This run uses the ASAP7 PDK with modified .lib files. The gates' delay, capacitance and power values were changed, so the results differ from those of the original ASAP7. The other PDK files (.lef, .gds, wire RC) are unchanged.

`src/rtl/tdc_pkg.sv`:
```
// Shared types and width helpers for the TDC measurement controller.
package tdc_pkg;

    typedef enum logic [2:0] {
        ST_IDLE,
        ST_LAUNCH,
        ST_CAPTURE,
        ST_ENCODE,
        ST_DONE,
        ST_RECOVER
    } tdc_state_t;

    // Width needed to express every count from 0 up to n inclusive.
    function automatic int code_width(input int n);
        return $clog2(n + 1);
    endfunction

endpackage

```
`src/rtl/tdc_ctrl_if.sv`:
```
// Bus bundle between the TDC controller, its delay line and the result consumer.
interface tdc_ctrl_if
    import tdc_pkg::*;
#(
    parameter int N = 64
);
    localparam int W = code_width(N);

    logic         start;
    logic         launch;
    logic [N-1:0] dl_out;
    logic         busy;
    logic         valid;
    logic         ready;
    logic [W-1:0] code;
    logic         ovf;
    logic         bubble;

    modport master (
        input  start, dl_out, ready,
        output launch, busy, valid, code, ovf, bubble
    );

    modport slave (
        output start, dl_out, ready,
        input  launch, busy, valid, code, ovf, bubble
    );

endinterface

```
`src/rtl/tdc_therm_enc.sv`:
```
// Thermometer-to-binary encoder: lowest-zero index, overflow and bubble flags.
module tdc_therm_enc
    import tdc_pkg::*;
#(
    parameter  int N = 64,
    localparam int W = code_width(N)
) (
    input  logic [N-1:0] therm,
    output logic [W-1:0] code,
    output logic         ovf,
    output logic         bubble
);

    logic found;

    // The code always follows the first zero; any one above it is only flagged.
    always_comb begin
        code   = '0;
        ovf    = 1'b0;
        bubble = 1'b0;
        found  = 1'b0;
        for (int i = 0; i < N; i++) begin
            if (found) begin
                if (therm[i]) begin
                    bubble = 1'b1;
                end
            end else if (!therm[i]) begin
                found = 1'b1;
                code  = W'(i);
            end
        end
        if (!found) begin
            ovf  = 1'b1;
            code = W'(N);
        end
    end

endmodule

```
`src/rtl/tdc_ctrl.sv`:
```
// TDC measurement sequencer: fires the delay line, double-samples the taps,
// encodes the result and holds it until the consumer takes it.
module tdc_ctrl
    import tdc_pkg::*;
#(
    parameter int N       = 64,
    parameter int RECOVER = 4
) (
    input logic       clk,
    input logic       rst_n,
    tdc_ctrl_if.master bus
);

    localparam int W  = code_width(N);
    localparam int RW = $clog2(RECOVER + 1);
    localparam logic [RW-1:0] REC_LAST = RW'(RECOVER - 1);

    tdc_state_t   state, state_d;
    logic [RW-1:0] rec_cnt, rec_cnt_d;
    logic         launch_q;
    logic         valid_q;
    logic [W-1:0] code_q;
    logic         ovf_q;
    logic         bubble_q;
    logic [W-1:0] enc_code;
    logic         enc_ovf;
    logic         enc_bubble;

    (* keep = "true" *) logic [N-1:0] stage1;
    (* keep = "true" *) logic [N-1:0] stage2;

    always_comb begin
        state_d   = state;
        rec_cnt_d = rec_cnt;
        case (state)
            ST_IDLE:    if (bus.start) state_d = ST_LAUNCH;
            ST_LAUNCH:  state_d = ST_CAPTURE;
            ST_CAPTURE: state_d = ST_ENCODE;
            ST_ENCODE:  state_d = ST_DONE;
            ST_DONE: begin
                if (valid_q && bus.ready) begin
                    state_d   = ST_RECOVER;
                    rec_cnt_d = '0;
                end
            end
            ST_RECOVER: begin
                if (rec_cnt == REC_LAST) begin
                    state_d = ST_IDLE;
                end else begin
                    rec_cnt_d = rec_cnt + 1'b1;
                end
            end
            default:    state_d = ST_IDLE;
        endcase
    end

    // launch and valid are registered from the next state so they line up
    // exactly with the LAUNCH/CAPTURE and DONE windows.
    always_ff @(posedge clk or negedge rst_n) begin
        if (!rst_n) begin
            state    <= ST_IDLE;
            rec_cnt  <= '0;
            launch_q <= 1'b0;
            valid_q  <= 1'b0;
        end else begin
            state    <= state_d;
            rec_cnt  <= rec_cnt_d;
            launch_q <= (state_d == ST_LAUNCH) || (state_d == ST_CAPTURE);
            valid_q  <= (state_d == ST_DONE);
        end
    end

    always_ff @(posedge clk or negedge rst_n) begin
        if (!rst_n) begin
            stage1   <= '0;
            stage2   <= '0;
            code_q   <= '0;
            ovf_q    <= 1'b0;
            bubble_q <= 1'b0;
        end else begin
            if (state == ST_LAUNCH) begin
                stage1 <= bus.dl_out;
            end
            if (state == ST_CAPTURE) begin
                stage2 <= stage1;
            end
            if (state == ST_ENCODE) begin
                code_q   <= enc_code;
                ovf_q    <= enc_ovf;
                bubble_q <= enc_bubble;
            end
        end
    end

    tdc_therm_enc #(.N(N)) u_enc (
        .therm  (stage2),
        .code   (enc_code),
        .ovf    (enc_ovf),
        .bubble (enc_bubble)
    );

    assign bus.launch = launch_q;
    assign bus.busy   = (state != ST_IDLE);
    assign bus.valid  = valid_q;
    assign bus.code   = code_q;
    assign bus.ovf    = ovf_q;
    assign bus.bubble = bubble_q;

endmodule

```
`src/flat_wrapper.sv`:
```
// flat-port wrapper written by rule: the top's interface ports become plain ports
module tdc_ctrl_flat import tdc_pkg::*;
#(
    parameter int N       = 64,
    parameter int RECOVER = 4
)
  (clk, rst_n, bus_start, bus_dl_out, bus_ready, bus_launch, bus_busy, bus_valid, bus_code, bus_ovf, bus_bubble);
  tdc_ctrl_if #(.N(N)) bus_i ();
  input logic clk;
  input logic rst_n;
  input wire logic [$bits(bus_i.start)-1:0] bus_start;
  input wire logic [$bits(bus_i.dl_out)-1:0] bus_dl_out;
  input wire logic [$bits(bus_i.ready)-1:0] bus_ready;
  output wire logic [$bits(bus_i.launch)-1:0] bus_launch;
  output wire logic [$bits(bus_i.busy)-1:0] bus_busy;
  output wire logic [$bits(bus_i.valid)-1:0] bus_valid;
  output wire logic [$bits(bus_i.code)-1:0] bus_code;
  output wire logic [$bits(bus_i.ovf)-1:0] bus_ovf;
  output wire logic [$bits(bus_i.bubble)-1:0] bus_bubble;
  assign bus_i.start = bus_start;
  assign bus_i.dl_out = bus_dl_out;
  assign bus_i.ready = bus_ready;
  assign bus_launch = bus_i.launch;
  assign bus_busy = bus_i.busy;
  assign bus_valid = bus_i.valid;
  assign bus_code = bus_i.code;
  assign bus_ovf = bus_i.ovf;
  assign bus_bubble = bus_i.bubble;
  tdc_ctrl #(.N(N), .RECOVER(RECOVER)) u_core (.clk(clk), .rst_n(rst_n), .bus(bus_i));
endmodule
```
`config.mk`:
```
export PLATFORM = asap7
export DESIGN_NAME = tdc_ctrl_flat
export DESIGN_NICKNAME = d
export VERILOG_FILES = /design/src/rtl/tdc_pkg.sv /design/src/rtl/tdc_ctrl_if.sv /design/src/rtl/tdc_therm_enc.sv /design/src/rtl/tdc_ctrl.sv /design/src/flat_wrapper.sv
export SDC_FILE = /design/constraint.sdc
export NUM_CORES = 1
export LEC_CHECK = 0
export ABC_AREA = 1
export BC_NLDM_LIB_FILES = /design/modified/asap7sc7p5t_AO_RVT_FF_nldm_211120.lib /design/modified/asap7sc7p5t_INVBUF_RVT_FF_nldm_220122.lib /design/modified/asap7sc7p5t_OA_RVT_FF_nldm_211120.lib /design/modified/asap7sc7p5t_SIMPLE_RVT_FF_nldm_211120.lib /design/modified/asap7sc7p5t_SEQ_RVT_FF_nldm_220123.lib
export BUFFER_PORTS_ARGS = -buffer_cell BUFx2_ASAP7_75t_R
export CAP_MARGIN = 20
export CORE_ASPECT_RATIO = 0.6
export CORE_MARGIN = 1
export CORE_UTILIZATION = 49
export CORNER = BC
export DETAILED_ROUTE_END_ITERATION = 10
export GPL_TIMING_DRIVEN = 0
export PLACE_DENSITY = 0.77
export SETUP_SLACK_MARGIN = 15.0
export SLEW_MARGIN = 20
export SYNTH_ARGS = -nofsm -noshare
export SYNTH_HDL_FRONTEND = slang
export SYNTH_SLANG_ARGS = --single-unit
```
`constraint.sdc`:
```
# times in ps, capacitances in fF
create_clock -name clk -period 831 [get_ports clk]
set_clock_uncertainty 15 [all_clocks]
set_input_delay 166.2 -clock clk [delete_from_list [all_inputs] [get_ports clk]]
set_output_delay 166.2 -clock clk [all_outputs]
set_load 2 [all_outputs]
```
`asap7_excerpts/config.mk`:
```
# Excerpt of asap7/config.mk
# The design's config.mk overrides what is set with ?=.
export DONT_USE_CELLS          = *x1p*_ASAP7* *xp*_ASAP7*
export DONT_USE_CELLS          += SDF* ICG*
export PLACE_DENSITY ?= 0.60
export MIN_ROUTING_LAYER       ?= M2
export MIN_CLK_ROUTING_LAYER   ?= M4
export MAX_ROUTING_LAYER       ?= M7
```
`asap7_excerpts/tech.lef`:
```
# Excerpt of asap7/lef/asap7_tech_1x_201209.lef
LAYER M1
  TYPE ROUTING ;
  DIRECTION VERTICAL ;
  PITCH 0.036 ;
  WIDTH 0.018 ;
END M1
LAYER M2
  TYPE ROUTING ;
  DIRECTION HORIZONTAL ;
  WIDTH 0.018 ;
  PITCH 0.045 0.036 ;
END M2
LAYER M3
  TYPE ROUTING ;
  DIRECTION VERTICAL ;
  PITCH 0.036 ;
  WIDTH 0.018 ;
END M3
LAYER M4
  TYPE ROUTING ;
  DIRECTION HORIZONTAL ;
  PITCH 0.048 ;
  WIDTH 0.024 ;
END M4
LAYER M5
  TYPE ROUTING ;
  DIRECTION VERTICAL ;
  PITCH 0.048 ;
  WIDTH 0.024 ;
END M5
LAYER M6
  TYPE ROUTING ;
  DIRECTION HORIZONTAL ;
  PITCH 0.064 ;
  WIDTH 0.032 ;
END M6
LAYER M7
  TYPE ROUTING ;
  DIRECTION VERTICAL ;
  PITCH 0.064 ;
  WIDTH 0.032 ;
  TYPE ROUTING ;
  DIRECTION VERTICAL ;
END M7
# Excerpt of asap7/lef/asap7sc7p5t_28_R_1x_220121a.lef
SITE asap7sc7p5t
  CLASS CORE ;
  SIZE 0.054 BY 0.270 ;
END asap7sc7p5t
```
`asap7_excerpts/setRC.tcl`:
```
# Excerpt of asap7/setRC.tcl
# kohm/um and fF/um, for estimates until the routed wires are extracted.
set_layer_rc -layer M2 -resistance 4.62311E-02 -capacitance 1.84542E-01
set_layer_rc -layer M3 -resistance 3.63251E-02 -capacitance 1.53955E-01
set_layer_rc -layer M4 -resistance 2.03083E-02 -capacitance 1.89434E-01
set_layer_rc -layer M5 -resistance 1.93005E-02 -capacitance 1.71593E-01
set_layer_rc -layer M6 -resistance 1.18619E-02 -capacitance 1.76146E-01
set_layer_rc -layer M7 -resistance 1.25311E-02 -capacitance 1.47030E-01
set_wire_rc -signal -resistance 3.23151E-02 -capacitance 1.73323E-01
set_wire_rc -clock -resistance 5.13971E-02 -capacitance 1.44549E-01
```
`asap7_excerpts/modified/cells.lib`:
```
/* modified .lib: these are not the original PDK's values */
/* An excerpt, not the whole library; the values are the modified ones that the flow read. Cells:
   for some kinds of gate, the type with the most total area after synthesis (run 1). It also covers
   part of the worst setup path after layout (run 1). Some of that path's arcs have their delay
   table, with only the index points near the path's slews and loads. The other tables are samples,
   cut to their first index points. All files have the units and conditions of the first. Other
   cells, attributes and tables are omitted. */
/* /design/modified/asap7sc7p5t_AO_RVT_FF_nldm_211120.lib (modified) */
library (asap7sc7p5t_AO_RVT_FF_nldm_211120) {
  delay_model : table_lookup;
  capacitive_load_unit (1,ff);
  leakage_power_unit : "1pW";
  time_unit : "1ps";
  voltage_unit : "1V";
  input_threshold_pct_fall : 50;
  input_threshold_pct_rise : 50;
  nom_voltage : 0.77;
  output_threshold_pct_fall : 50;
  output_threshold_pct_rise : 50;
  slew_lower_threshold_pct_fall : 10;
  slew_lower_threshold_pct_rise : 10;
  slew_upper_threshold_pct_fall : 90;
  slew_upper_threshold_pct_rise : 90;
  lu_table_template (delay_template_7x7_x1) {
    variable_1 : input_net_transition;
    variable_2 : total_output_net_capacitance;
  }
  power_lut_template (power_template_7x7_x1) {
    variable_1 : input_transition_time;
    variable_2 : total_output_net_capacitance;
  }
  cell (AO21x1_ASAP7_75t_R) {
    area : 0.08748;
    leakage_power () {
      value : 63.9718;
    }
    pin (Y) {
      direction : output;
      function : "(A1 * A2) + (B)";
      max_capacitance : 46.08;
      timing () {
        related_pin : "A1";
        timing_sense : positive_unate;
        timing_type : combinational;
        cell_rise (delay_template_7x7_x1) {
          index_1 ("5, 10, 20");
          index_2 ("0.72, 1.44");
          values ( \
            "20.3041, 24.0497", \
            "21.7498, 25.5016", \
            "24.1435, 27.9639" \
          );
        }
      }
      internal_power () {
        related_pin : "B";
        when : "(!A1 * !A2)";
        rise_power (power_template_7x7_x1) {
          index_1 ("5, 10");
          index_2 ("0.72, 1.44, 2.88");
          values ( \
            "0.133282, 0.139553, 0.14499", \
            "0.126883, 0.132042, 0.13767" \
          );
        }
      }
    }
    pin (A1) {
      direction : input;
      capacitance : 0.76261;
    }
    pin (A2) {
      direction : input;
      capacitance : 0.780033;
    }
    pin (B) {
      direction : input;
      capacitance : 0.780389;
    }
  }
}
/* /design/modified/asap7sc7p5t_INVBUF_RVT_FF_nldm_220122.lib (modified) */
library (asap7sc7p5t_INVBUF_RVT_FF_nldm_211120) {
  lu_table_template (delay_template_7x7_x1) {
    variable_1 : input_net_transition;
    variable_2 : total_output_net_capacitance;
  }
  cell (BUFx2_ASAP7_75t_R) {
    area : 0.0729;
    leakage_power () {
      value : 65.2339;
    }
    pin (Y) {
      direction : output;
      function : "A";
      max_capacitance : 92.16;
      timing () {
        related_pin : "A";
        timing_sense : positive_unate;
        timing_type : combinational;
        cell_rise (delay_template_7x7_x1) {
          index_1 ("5, 10");
          index_2 ("1.44, 2.88");
          values ( \
            "16.9396, 19.9925", \
            "18.975, 22.0201" \
          );
        }
      }
    }
    pin (A) {
      direction : input;
      capacitance : 0.571272;
    }
  }
  cell (INVx1_ASAP7_75t_R) {
    area : 0.04374;
    leakage_power () {
      value : 20.5482;
    }
    pin (Y) {
      direction : output;
      function : "!A";
      max_capacitance : 46.08;
    }
    pin (A) {
      direction : input;
      capacitance : 0.888831;
    }
  }
  cell (INVx2_ASAP7_75t_R) {
    area : 0.05832;
    pin (Y) {
      direction : output;
      function : "!A";
      max_capacitance : 92.16;
      timing () {
        related_pin : "A";
        timing_sense : negative_unate;
        timing_type : combinational;
        cell_rise (delay_template_7x7_x1) {
          index_1 ("20, 40");
          index_2 ("1.44, 2.88");
          values ( \
            "8.42413, 11.4882", \
            "11.1976, 15.2501" \
          );
        }
      }
    }
    pin (A) {
      direction : input;
      capacitance : 1.71659;
    }
  }
}
/* /design/modified/asap7sc7p5t_OA_RVT_FF_nldm_211120.lib (modified) */
library (asap7sc7p5t_OA_RVT_FF_nldm_211120) {
  lu_table_template (delay_template_7x7_x1) {
    variable_1 : input_net_transition;
    variable_2 : total_output_net_capacitance;
  }
  cell (OA21x2_ASAP7_75t_R) {
    area : 0.10206;
    leakage_power () {
      value : 56.8286;
    }
    pin (Y) {
      direction : output;
      function : "(A1 * B) + (A2 * B)";
      max_capacitance : 92.16;
      timing () {
        related_pin : "A1";
        timing_sense : positive_unate;
        timing_type : combinational;
        cell_rise (delay_template_7x7_x1) {
          index_1 ("5, 10");
          index_2 ("1.44, 2.88");
          values ( \
            "22.2499, 25.85", \
            "24.329, 27.9298" \
          );
        }
      }
    }
    pin (A1) {
      direction : input;
      capacitance : 0.878067;
    }
    pin (A2) {
      direction : input;
      capacitance : 0.920856;
    }
    pin (B) {
      direction : input;
      capacitance : 0.903576;
    }
  }
}
/* /design/modified/asap7sc7p5t_SIMPLE_RVT_FF_nldm_211120.lib (modified) */
library (asap7sc7p5t_SIMPLE_RVT_FF_nldm_250407) {
  lu_table_template (delay_template_7x7) {
    variable_1 : input_net_transition;
    variable_2 : total_output_net_capacitance;
  }
  power_lut_template (power_template_7x7) {
    variable_1 : input_transition_time;
    variable_2 : total_output_net_capacitance;
  }
  cell (AND3x1_ASAP7_75t_R) {
    area : 0.08748;
    cell_leakage_power : 36.1101;
    leakage_power () {
      value : 36.1101;
    }
    pin (Y) {
      direction : output;
      function : "(A * B * C)";
      max_capacitance : 46.08;
    }
    pin (A) {
      direction : input;
      capacitance : 0.862385;
    }
    pin (B) {
      direction : input;
      capacitance : 0.80843;
    }
    pin (C) {
      direction : input;
      capacitance : 0.85195;
    }
  }
  cell (AND3x2_ASAP7_75t_R) {
    area : 0.10206;
    pin (Y) {
      direction : output;
      function : "(A * B * C)";
      max_capacitance : 92.16;
      timing () {
        related_pin : "A";
        timing_sense : positive_unate;
        timing_type : combinational;
        cell_fall (delay_template_7x7) {
          index_1 ("20, 40");
          index_2 ("5.76, 11.52");
          values ( \
            "32.5753, 42.5492", \
            "38.7984, 48.8946" \
          );
        }
      }
    }
    pin (A) {
      direction : input;
      capacitance : 0.863446;
    }
    pin (B) {
      direction : input;
      capacitance : 0.808282;
    }
    pin (C) {
      direction : input;
      capacitance : 0.852084;
    }
  }
  cell (NAND2x1_ASAP7_75t_R) {
    area : 0.08748;
    cell_leakage_power : 51.116;
    leakage_power () {
      value : 51.116;
    }
    pin (Y) {
      direction : output;
      function : "(!A) + (!B)";
      max_capacitance : 46.08;
    }
    pin (A) {
      direction : input;
      capacitance : 1.12214;
    }
    pin (B) {
      direction : input;
      capacitance : 1.12377;
    }
  }
  cell (NAND2x2_ASAP7_75t_R) {
    area : 0.1458;
    pin (Y) {
      direction : output;
      function : "(!A) + (!B)";
      max_capacitance : 92.16;
      timing () {
        related_pin : "B";
        timing_sense : negative_unate;
        timing_type : combinational;
        cell_rise (delay_template_7x7) {
          index_1 ("10, 20, 40");
          index_2 ("1.44, 2.88, 5.76, 11.52, 23.04");
          values ( \
            "11.6468, 14.7616, 20.6557, 32.1016, 54.6575", \
            "14.9503, 19.0583, 25.6045, 37.0881, 59.7036", \
            "19.8019, 25.1414, 33.734, 47.1936, 69.9188" \
          );
        }
      }
    }
    pin (A) {
      direction : input;
      capacitance : 2.18305;
    }
    pin (B) {
      direction : input;
      capacitance : 2.31063;
    }
  }
  cell (NOR2x1_ASAP7_75t_R) {
    area : 0.08748;
    cell_leakage_power : 25.2301;
    leakage_power () {
      value : 25.2301;
    }
    pin (Y) {
      direction : output;
      function : "(!A * !B)";
      max_capacitance : 46.08;
      timing () {
        related_pin : "A";
        timing_sense : negative_unate;
        timing_type : combinational;
        cell_fall (delay_template_7x7) {
          index_1 ("20, 40");
          index_2 ("1.44, 2.88, 5.76");
          values ( \
            "13.5749, 17.5593, 24.6558", \
            "17.5424, 22.7205, 31.1662" \
          );
        }
      }
      internal_power () {
        related_pin : "B";
        rise_power (power_template_7x7) {
          index_1 ("5, 10");
          index_2 ("0.72, 1.44");
          values ( \
            "0.419599, 0.429296", \
            "0.408818, 0.41686" \
          );
        }
      }
    }
    pin (A) {
      direction : input;
      capacitance : 1.08944;
    }
    pin (B) {
      direction : input;
      capacitance : 1.10419;
    }
  }
  cell (OR4x1_ASAP7_75t_R) {
    area : 0.10206;
    cell_leakage_power : 49.8518;
    leakage_power () {
      value : 49.8518;
    }
    pin (Y) {
      direction : output;
      function : "(A) + (B) + (C) + (D)";
      max_capacitance : 46.08;
      timing () {
        related_pin : "A";
        timing_sense : positive_unate;
        timing_type : combinational;
        cell_rise (delay_template_7x7) {
          index_1 ("5, 10");
          index_2 ("0.72, 1.44");
          values ( \
            "11.076, 13.3629", \
            "12.6586, 14.9482" \
          );
        }
      }
    }
    pin (A) {
      direction : input;
      capacitance : 0.919702;
    }
    pin (B) {
      direction : input;
      capacitance : 0.859103;
    }
    pin (C) {
      direction : input;
      capacitance : 0.857268;
    }
    pin (D) {
      direction : input;
      capacitance : 0.88262;
    }
  }
  cell (TIEHIx1_ASAP7_75t_R) {
    area : 0.04374;
    cell_leakage_power : 0.605392;
    leakage_power () {
      value : 0.605392;
    }
    pin (H) {
      direction : output;
      function : "1";
    }
  }
}
/* /design/modified/asap7sc7p5t_SEQ_RVT_FF_nldm_220123.lib (modified) */
library (asap7sc7p5t_SEQ_RVT_FF_nldm_220123) {
  lu_table_template (delay_template_7x7) {
    variable_1 : input_net_transition;
    variable_2 : total_output_net_capacitance;
  }
  power_lut_template (passive_power_template_7x1) {
    variable_1 : input_transition_time;
  }
  cell (DFFASRHQNx1_ASAP7_75t_R) {
    area : 0.37908;
    leakage_power () {
      value : 102.962;
    }
    pin (QN) {
      direction : output;
      function : "IQN";
      max_capacitance : 46.08;
      timing () {
        related_pin : "CLK";
        timing_sense : non_unate;
        timing_type : rising_edge;
        cell_rise (delay_template_7x7) {
          index_1 ("5, 10, 20");
          index_2 ("2.88, 5.76");
          values ( \
            "45.3793, 54.8637", \
            "46.8767, 56.3592", \
            "49.5303, 59.0157" \
          );
        }
      }
    }
    pin (CLK) {
      direction : input;
      capacitance : 0.62894;
      internal_power () {
        when : "(!D * !RESETN * !SETN * !QN)";
        rise_power (passive_power_template_7x1) {
          index_1 ("5, 10, 20");
          values ( \
            "0.34119, 0.336253, 0.331471" \
          );
        }
      }
    }
    pin (D) {
      direction : input;
      capacitance : 0.779286;
    }
    pin (RESETN) {
      direction : input;
      capacitance : 1.00364;
    }
    pin (SETN) {
      direction : input;
      capacitance : 1.45558;
    }
    ff (IQN,IQNN) {
      clear : "!SETN";
      clocked_on : "CLK";
      next_state : "!D";
      preset : "!RESETN";
    }
  }
}
```
# results with the modified .lib
-- Cells and area after synthesis (run 1), for the excerpt's cell types
- cells by type (cell ; number ; area (um^2)):
    DFFASRHQNx1 ; 144 ; 54.588
    NOR2x1 ; 257 ; 22.482
    AO21x1 ; 146 ; 12.772
    INVx1 ; 191 ; 8.354
    BUFx2 ; 49 ; 3.572
    AND3x1 ; 20 ; 1.750
    OA21x2 ; 17 ; 1.735
    NAND2x1 ; 14 ; 1.225
    NAND2x2 ; 7 ; 1.021
    OR4x1 ; 6 ; 0.612
    INVx2 ; 4 ; 0.233
    AND3x2 ; 2 ; 0.204
    TIEHIx1 ; 1 ; 0.044
    types not in the excerpt (19) ; 85 ; 11.606
    total ; 943 ; 120.198

-- Worst setup path after layout (run 1), arc by arc
With extracted wires. A load is pins plus wire; the timer also models wire resistance, so a delay can differ from the table's value at that load.
- path type: register to register
- launch clock arrival: 85.2 ps
- arc by arc (cell ; timing arc ; edge in and out ; wire delay to the input (ps) ; input transition (ps) ; fanout ; load (fF) ; arc delay (ps) ; output arrival (ps)):
    DFFASRHQNx1 ; CLK -> QN ; rise -> rise ; 0.0 ; 18.4 ; 4 ; 4.55 ; 54.4 ; 139.6
    NOR2x1 ; A -> Y ; rise -> fall ; 0.4 ; 37.8 ; 2 ; 2.82 ; 21.7 ; 161.7
    INVx2 ; A -> Y ; fall -> rise ; 0.4 ; 25.7 ; 2 ; 2.24 ; 11.0 ; 173.2
    NOR2x1 ; B -> Y ; rise -> fall ; 0.1 ; 13.4 ; 3 ; 4.08 ; 16.9 ; 190.3
    NAND2x2 ; B -> Y ; fall -> rise ; 0.4 ; 26.6 ; 4 ; 6.96 ; 30.5 ; 221.2
    NOR3x2 ; A -> Y ; rise -> fall ; 0.6 ; 40.9 ; 3 ; 4.73 ; 20.3 ; 242.0
    INVx3 ; A -> Y ; fall -> rise ; 0.5 ; 27.2 ; 3 ; 4.72 ; 13.2 ; 255.7
    NOR2x2 ; B -> Y ; rise -> fall ; 0.6 ; 17.5 ; 4 ; 3.97 ; 12.8 ; 269.0
    AND3x2 ; C -> Y ; fall -> fall ; 0.5 ; 17.4 ; 4 ; 5.90 ; 33.4 ; 303.0
    AND3x2 ; A -> Y ; fall -> fall ; 0.4 ; 26.6 ; 3 ; 6.22 ; 35.0 ; 338.3
    NAND2x2 ; B -> Y ; fall -> rise ; 1.0 ; 28.0 ; 4 ; 5.92 ; 29.0 ; 368.3
    NOR2x2 ; B -> Y ; rise -> fall ; 0.4 ; 36.8 ; 2 ; 3.40 ; 15.6 ; 384.3
    [... 5 more ...] ; n/a ; n/a ; n/a ; n/a ; n/a ; n/a ; n/a ; n/a
    NOR3x2 ; A -> Y ; rise -> fall ; 1.0 ; 50.2 ; 3 ; 4.50 ; 21.1 ; 545.2
    NAND2x2 ; B -> Y ; fall -> rise ; 0.7 ; 28.1 ; 4 ; 5.99 ; 29.2 ; 575.1
    NOR3x2 ; A -> Y ; rise -> fall ; 0.3 ; 39.6 ; 2 ; 3.60 ; 17.8 ; 593.2
    NAND2x2 ; B -> Y ; fall -> rise ; 0.7 ; 21.8 ; 3 ; 5.10 ; 24.4 ; 618.3
    NOR2x2 ; B -> Y ; rise -> fall ; 0.9 ; 33.3 ; 1 ; 2.66 ; 13.6 ; 632.8
    INVx3 ; A -> Y ; fall -> rise ; 0.2 ; 19.1 ; 4 ; 6.29 ; 13.4 ; 646.3
    NOR2x2 ; B -> Y ; rise -> fall ; 0.4 ; 17.6 ; 3 ; 5.60 ; 15.1 ; 661.8
    NAND2x2 ; B -> Y ; fall -> rise ; 0.5 ; 21.5 ; 1 ; 2.29 ; 17.7 ; 680.0
    NOR2x2 ; B -> Y ; rise -> fall ; 0.2 ; 25.7 ; 7 ; 10.83 ; 22.7 ; 702.9
    NOR3x1 ; B -> Y ; fall -> rise ; 2.9 ; 42.3 ; 1 ; 1.46 ; 16.9 ; 722.6
    NOR2x1 ; B -> Y ; rise -> fall ; 0.2 ; 21.4 ; 1 ; 0.91 ; 10.0 ; 732.9
    INVx1 ; A -> Y ; fall -> rise ; 0.0 ; 12.4 ; 1 ; 0.85 ; 7.7 ; 740.6
- arrival: 740.7 ps
- required time: 885.5 ps
- slack: 144.8 ps

# results with the modified .lib
==> flow_summary.ini, run 1 <==
[clock_tree]
cts_tree = built
root_buffer = BUFx4
htreeDepth = 4
clk_latency_ps = 86
numCtsBuffers = 17
post_cts.repair.setup_buffers = 0
cts_hold_buf = 0
cts_resized = 0
cts.sinks = 144
cts_max_path_buffers = 2
path_clk_slew_ps = 19

[grt]
grt_max_degree = 53
grt_pass1_vias = 7640
grt_first_pass_wirelength_mm = 3.62
grtUsageTotal_pct = 9.05
gr-total-overflow = 0

[flow_run]
drv_cap = 0

[power]
ir_drop_v = 0.00284
p_leak_nw = 40.1
pwr_density_cell_nw_per_um2 = 10000

[sta]
finalCritPeriodShare_pct = 82.6
rsz0062_at_grt = false
fin_crit_ps = 686
final.setup.tns_ps = 0
slew_violations = 0
hold_ws_ps = 29.2
worst_slew_pin_slew_ps = 162
hold_violations = 0
clock.fmax_mhz = 1460
relSlewSlack_pct = 49.3
setup_violations = 0

[final_layout]
n_fill_cell = 1341
num_antenna_cells = 0
syn_to_final_growth_pct = 16.8
final_cell_mix = NOR2x1, INVx1, AO21x1, DFFASRHQNx1, TIEHIx1
multiInputGateArea_um2 = 53.2
mostFrequentLayoutCell = NOR2x1
regArea_um2 = 54.6
nNetsFinal = 1245
drive_above_1_share_pct = 19.5

[place]
hpwlAfterDp_mm = 1.71
portBuffers = 79
gp_congestion = 0.554

[detailed_routing]
wl_m2_um = 953
drt-vias-per-instance = 6.34
route.m4.wl_um = 205
drt_pass1_iterations = 2
wl_mm = 2.20
remaining_drc_errors = 0
wl_per_cell_um = 1.72
detailroute.via_count = 8105
drt_iter0_drc = 143
m3_length_um = 976
ant_nets = 0

[worst_setup_path]
crit_buf_inv = 4
critPathLaunchType = register
crit_type = register to register
cp-end-kind = register
slowest_delay_ps = 54
worstPathRequired_ps = 885
arrival_ps = 741
critPathMaxFanout = 7
crit_top_cell = NAND2x2
crit_path_top_delay_cell = DFFASRHQNx1
crit_family = simple AND/OR/NAND/NOR gates

[floorplanning]
io_pins = 80
start_util_pct = 50.1
fp.coreArea_um2 = 239
die_h_um = 14.1
die-area_um2 = 313
rows = 44
die_w_um = 22.2

[min_path]
min_path_type = register to register

[synthesis]
syn_area_per_cell_um2 = 0.128
syn-cell-area_um2 = 120
syn_inst = 934
yosys_warnings = 1

[outcome]
status = complete, no violations
layer usage:
layer,vias to the layer above,global-route usage (%),part of all wire [%]
M7,-,0,0
M3,441,16.3,44
M1,3199,-,-
M6,0,0,0
M2,4395,23.5,43
M5,0,2.23,2.9
M4,70,2.58,9.3
per-stage QoR:
stage               setup slack [ps]  cell area [um^2]  power [mW]  instances  utilization (%)
floorplan                        205               126        1.06       1077                -
global placement                 161               134        1.14       1244             56.2
detailed placement               155               135        1.15       1246             56.5
CTS                              147               140        1.40       1278             58.5
global route                     119               140        1.45       1278             58.5
finish                           145               140        1.40       1278             58.5
layout make-up:
cell class / instances / share of cell area, %
repair buffers: 81 / 4.63
tie cells: 144 / 4.50
plain buffers: 50 / 2.62
clock inverters: 13 / 0.875
flip-flops and latches: 144 / 39.0
well taps: 88 / 1.83
clock buffers: 19 / 2.55
inverters: 188 / 5.96
multi-input cells: 551 / 38.0
worst reg2reg max path: cells and delay by family (launching register included):
kind | cells | stage delay (ps)
AND/OR/NAND/NOR | 24 | 555
flip-flops | 1 | 54
buffers and inverters | 4 | 46
report_power, final:
part           switching (mW)  total [mW]  internal (mW)
Clock                   0.136       0.259          0.123
Combinational           0.372       0.614          0.242
Sequential              0.116       0.527          0.412
Total                   0.624        1.40          0.776
registers in the layout (all words and copies together) (netlist names):
| signal | flops |
|---|---|
| u_core.stage1 | 64 |
| u_core.stage2 | 64 |
| u_core.bus.code | 7 |
| u_core.rec_cnt | 3 |
| u_core.state | 3 |
| u_core.bus.bubble | 1 |
| u_core.bus.launch | 1 |
| u_core.bus.valid | 1 |
worst paths after layout:
check	startpoint	to	slack, ps	cells past startpoint
min in group asynchronous	rst_n	u_core.bus.valid	64	1
hold reg to reg	u_core.rec_cnt[2]	u_core.rec_cnt[2]	29	1
setup / recovery	u_core.stage2[4]	u_core.bus.code[3]	145	28
setup reg to reg	u_core.stage2[4]	u_core.bus.code[3]	145	28
hold / removal	u_core.rec_cnt[2]	u_core.rec_cnt[2]	29	1
max in group asynchronous	rst_n	u_core.stage2[34]	578	3
(Power assumes the default switching activity.)
==> run 2: changes to the inputs <==
ABC_AREA = 0   (was 1)
PLACE_DENSITY = 0.78   (was 0.77)
clock period = 650 ps   (was 831 ps; I/O delays follow)
# results with the modified .lib
==> run 2 against run 1 <==
  * Critical path depth shrank 18
  * Combinational power up 48%
  * Routed wire length rose by 0.23%
  * Design area fell by 7.5%
  * Non-clock buffer count is 2 lower
  * Critical path type unchanged
  * Largest cell class unchanged
  * Die area decreased by 7.4%
  * Synthesized area down 8.4%
==> flow_summary.ini, run 2 <==
[worst_setup_path]
worstPathRequired_ps = 714
cp-end-kind = register
crit_top_cell = OR5x1
ff2ff_path_depth = 10
crit_buf_inv = 1
cp.depth = 10
crit_chain = BUFx6f > OR4x1 > OR5x1 > OR4x2 > OR5x2 > OR3x2 > OR5x1 > OAI21x1 > AOI21x1 > AO31x2
slowest_delay_ps = 60
critPathMaxFanout = 8
crit_path_top_delay_cell = OAI21x1
crit_type = register to register
critPathLaunchType = register
crit_family = simple AND/OR/NAND/NOR gates
arrival_ps = 570

[detailed_routing]
drt_pass1_iterations = 4
remaining_drc_errors = 0
drt-vias-per-instance = 7.18
m3_length_um = 911
ant_nets = 0
route.m4.wl_um = 274
wl_mm = 2.20
detailroute.via_count = 7999
drt_iter0_drc = 169
wl_m2_um = 966
wl_per_cell_um = 1.98

[final_layout]
final_cell_mix = DFFASRHQNx1, TIEHIx1, BUFx2, AO21x1, INVx1
drive_above_1_share_pct = 28.1
num_antenna_cells = 0
syn_to_final_growth_pct = 17.9
nNetsFinal = 1086

[grt]
grt_first_pass_wirelength_mm = 3.52
gr-total-overflow = 0
grt_max_degree = 55
grt_pass1_vias = 7021
grtUsageTotal_pct = 9.58

[clock_tree]
path_clk_slew_ps = 19
cts_hold_buf = 0
post_cts.repair.setup_buffers = 0
htreeDepth = 4
cts.sinks = 144
cts_resized = 0
cts_tree = built
root_buffer = BUFx4
clk_latency_ps = 87
cts_max_path_buffers = 2
numCtsBuffers = 17

[place]
portBuffers = 79
post-place-ws_ps = 155
gp_congestion = 0.600
hpwlAfterDp_mm = 1.67

[min_path]
hold_depth = 1
min_path_type = register to register

[floorplanning]
die_h_um = 13.6
die_w_um = 21.3
rows = 42
die-area_um2 = 290
io_pins = 80
fp.coreArea_um2 = 219
start_util_pct = 50.2

[synthesis]
syn_inst = 775
syn-cell-area_um2 = 110
syn_area_per_cell_um2 = 0.142
yosys_warnings = 1

[power]
p_sw_share_pct = 43.2
p_comb_share_pct = 45.4
internal_power_mw = 1.13
pwr-share-clk_pct = 15.9
p_sw_mw = 0.862
p_leak_nw = 38.9
pwr-share-seq_pct = 38.7
ir_drop_v = 0.00471
pwr_density_cell_nw_per_um2 = 15400

[sta]
clock.fmax_mhz = 1970
rsz0062_at_grt = false
worst_slew_pin_slew_ps = 137
relSlewSlack_pct = 57.3
final.setup.tns_ps = 0
fin_ws_ps = 144
setup_violations = 0
slew_violations = 0
hold_violations = 0
finalCritPeriodShare_pct = 77.9
fin_crit_ps = 506

[outcome]
status = complete, no violations

[flow_run]
drv_cap = 0
[run 2: cell types whose count changed in the layout (fill, tap and decap cells not counted), sizes merged, moves of 7 or more]
cell,delta
NOR2,-180
NOR3,-18
INV,-94
OR4,+16
OR5,+7
AND3,-9
AO21,-50
OA21,+64
OR2,+18
NAND2,+53
OR3,+27
[run 2: area by class of cell]
type,instances,area (um^2)
plain buffers,48,3.73
well taps,84,2.45
multi-input cells,488,47.3
fillers,1171,89.2
flip-flops and latches,144,54.6
inverters,94,4.11
clock buffers,18,3.47
clock inverters,13,1.05
repair buffers,81,6.47
tie cells,144,6.30
[run 2: routing by layer]
metal  track usage [%]  share of wire (%)  vias to the layer above
M1                   -                  -                     2942
M2                26.6                 44                     4414
M3                15.5                 41                      582
M4                2.95                 12                       61
M5                2.61                2.3                        0
M6                   0                  0                        0
M7                   0                  0                        -
[run 2: power by group through the flow]
stage          clock network (mW)  registers (mW)  logic [mW]
4_1_cts                     0.320           0.772       0.906
3_3_place_gp                    0           0.783       0.890
5_1_grt                     0.332           0.783       0.948
2_1_floorplan                   0           0.756       0.800
3_5_place_dp                    0           0.779       0.905
6_report                    0.317           0.773       0.907
[run 2: final timing paths]
check | from | end | slack, ps
hold / removal | u_core.bus.code[3] | u_core.bus.code[3] | 31
min in group asynchronous | rst_n | u_core.stage1[34] | 35
setup / recovery | u_core.stage2[10] | u_core.bus.code[0] | 144
hold reg to reg | u_core.bus.code[3] | u_core.bus.code[3] | 31
setup reg to reg | u_core.stage2[10] | u_core.bus.code[0] | 144
max in group asynchronous | rst_n | u_core.stage1[10] | 437
[run 2: stage by stage]
step	area [um^2]	hold WS, ps	total power [mW]	instances	util (%)
finish	129	31.1	2.00	1114	59.2
global route	129	31.6	2.06	1114	59.2
CTS	129	31.2	2.00	1114	59.2
detailed placement	125	31.1	1.68	1083	57.1
global placement	124	30.6	1.67	1081	56.8
floorplan	116	28.6	1.56	918	-
==> run 3: changes to the inputs <==
ABC_AREA = 1   (was 0)
PLACE_DENSITY = 0.77   (was 0.78)
clock period = 476 ps   (was 650 ps; I/O delays follow)
# results with the modified .lib
==> run 3 against run 2 <==
  * Non-clock buffer count rose by 47
  * Clock power is 47% higher
  * Critical endpoint is now u_core.bus.code[4]
  * Cell count rose by 19%
  * Count of clock-buffer cells in the layout did not move
  * Hold slack got worse by 18 ps
  * Worst setup slack lost 220 ps
  * First-iteration DRC count decreased by 0.59%
  * Combinational power rose by 23%
  * Design area is 12% higher
  * Fmax fell by 8.2%
  * Critical path depth increased by 18
  * Routed wire length rose by 3.6%
  * Critical path type unchanged
  * The run now ends with negative setup slack unresolved
==> flow_summary.ini, run 3 (synthesis results as in run 1) <==
[detailed_routing]
drt_iter0_drc = 168
ant_nets = 0
drt-vias-per-instance = 6.32
remaining_drc_errors = 0
drt_pass1_iterations = 4
wl_per_cell_um = 1.72
wl_mm = 2.28
detailroute.via_count = 8355

[worst_setup_path]
crit_type = register to register
cp-end-kind = register
worstPathRequired_ps = 531
ff2ff_path_depth = 28
crit_path_top_delay_cell = DFFASRHQNx1
arrival_ps = 607
cp.depth = 28
critPathLaunchType = register
slowest_delay_ps = 46
crit_start = u_core.stage2[4]
regToRegSetupSlack_ps = -76
worstSetupEndpoint = u_core.bus.code[4]
crit_buf_inv = 4
critPathMaxFanout = 7
crit_family = simple AND/OR/NAND/NOR gates
r2r-end = u_core.bus.code[4]
r2r-start = u_core.stage2[4]

[floorplanning]
die_w_um = 22.2
die_h_um = 14.1
die-area_um2 = 313
fp.coreArea_um2 = 239
rows = 44
start_util_pct = 50.1
io_pins = 80

[sta]
slew_violations = 0
rsz0062_at_grt = true
fin_crit_ps = 552
hold_violations = 0
worst_slew_pin_slew_ps = 93.6
fin_ws_ps = -75.6
relSlewSlack_pct = 70.7
setup_violations = 8
final.setup.tns_ps = -588
clock.fmax_mhz = 1810
finalCritPeriodShare_pct = 116

[clock_tree]
htreeDepth = 4
cts.sinks = 144
path_clk_slew_ps = 19
clk_latency_ps = 87
root_buffer = BUFx4
cts_max_path_buffers = 2
numCtsBuffers = 17
cts_tree = built

[grt]
gr-total-overflow = 0
grtUsageTotal_pct = 9.27
grt_first_pass_wirelength_mm = 3.70
grt_max_degree = 44
grt_pass1_vias = 7766

[power]
p_leak_nw = 44.5
ir_drop_v = 0.00561
pwr_density_cell_nw_per_um2 = 17200
power_mw = 2.50

[final_layout]
final_cell_mix = NOR2x1, INVx1, AO21x1, DFFASRHQNx1, TIEHIx1
drive_above_1_share_pct = 22.9
syn_to_final_growth_pct = 21.1
final_area_um2 = 145
mostFrequentLayoutCell = NOR2x1
num_antenna_cells = 0
nNetsFinal = 1290

[place]
hpwlAfterDp_mm = 1.72
portBuffers = 79
gp_congestion = 0.544
dpl-instance-area_um2 = 135

[min_path]
min_path_type = input port to asynchronous set/reset pin

[flow_run]
drv_cap = 0

[outcome]
status = complete, but fails checks
violations = negative setup slack
==> run 3: changes by cell type in the layout (fill, tap and decap cells not counted), sizes merged, moves of 7 or more <==
cell / before / now
NOR2: 86 / 266
INV: 107 / 200
OA21: 81 / 17
NAND2: 74 / 21
AO21: 96 / 146
BUF: 147 / 194
OR3: 30 / 3
NOR3: 1 / 19
OR2: 19 / 1
OR4: 22 / 6
AND3: 13 / 22
OR5: 8 / 1
==> run 3: worst min path at each step <==
| stage | startpoint | end | slack, ps |
|---|---|---|---|
| floorplan | u_core.rec_cnt[2] | u_core.rec_cnt[2] | 27 |
| global placement | u_core.rec_cnt[2] | u_core.rec_cnt[2] | 28 |
| detailed placement | u_core.rec_cnt[2] | u_core.rec_cnt[2] | 29 |
| CTS | rst_n | u_core.rec_cnt[0] | 13 |
| global route | rst_n | u_core.rec_cnt[1] | 12 |
| finish | rst_n | u_core.rec_cnt[1] | 13 |
==> run 3: repair_timing <==
action | 4_1_cts | 5_1_grt
setup buffers | 34 | 9
gates cloned | 0 | 0
pin swaps | 19 | 14
hold buffers | 1 | 0
endpoints found under the setup margin | 8 | 8
resized for setup | 9 | 1
endpoints found under the hold margin | 18 | 0
==> run 3: metrics by stage <==
step / util (%) / instances / hold WS, ps / setup WS [ps]
after floorplan: - / 1077 / 27.1 / -150
after global placement: 56.2 / 1244 / 28.5 / -194
after detailed placement: 56.6 / 1247 / 28.8 / -200
after CTS: 60.3 / 1314 / 13.2 / -86.9
after global routing: 60.6 / 1323 / 12.3 / -94.6
final: 60.6 / 1323 / 13.4 / -75.6
==> run 3: layout make-up <==
class	count	area [um^2]
Buffer	50	3.67
Clock buffer	18	3.51
Clock inverter	14	1.85
Fill cell	1307	94.2
Inverter	188	8.37
Multi-Input combinational cell	551	53.6
Sequential cell	144	54.6
Tap cell	88	2.57
Tie cell	144	6.30
Timing Repair Buffer	126	10.6
==> run 3: where the power goes <==
part	total, mW	internal, mW	switching (mW)
Sequential	0.909	0.718	0.191
Combinational	1.12	0.447	0.673
Clock	0.466	0.215	0.250
Total	2.50	1.38	1.11
==> run 3: routing by layer <==
| layer | up-vias | share of wire [%] | routed length, um | track usage, % |
|---|---|---|---|---|
| M5 | 0 | 2.9 | 66 | 2.15 |
| M2 | 4552 | 42 | 964 | 24.1 |
| M1 | 3289 | - | - | - |
| M3 | 444 | 45 | 1020 | 16.7 |
| M6 | 0 | 0 | 0 | 0 |
| M4 | 70 | 10 | 230 | 2.83 |
| M7 | - | 0 | 0 | 0 |
==> run 3: worst register-to-register path, delay by kind of cell (launching register included) <==
kind / cells / stage delay [ps]
buf+inv: 4 / 41
simple gates: 24 / 435
flops: 1 / 46
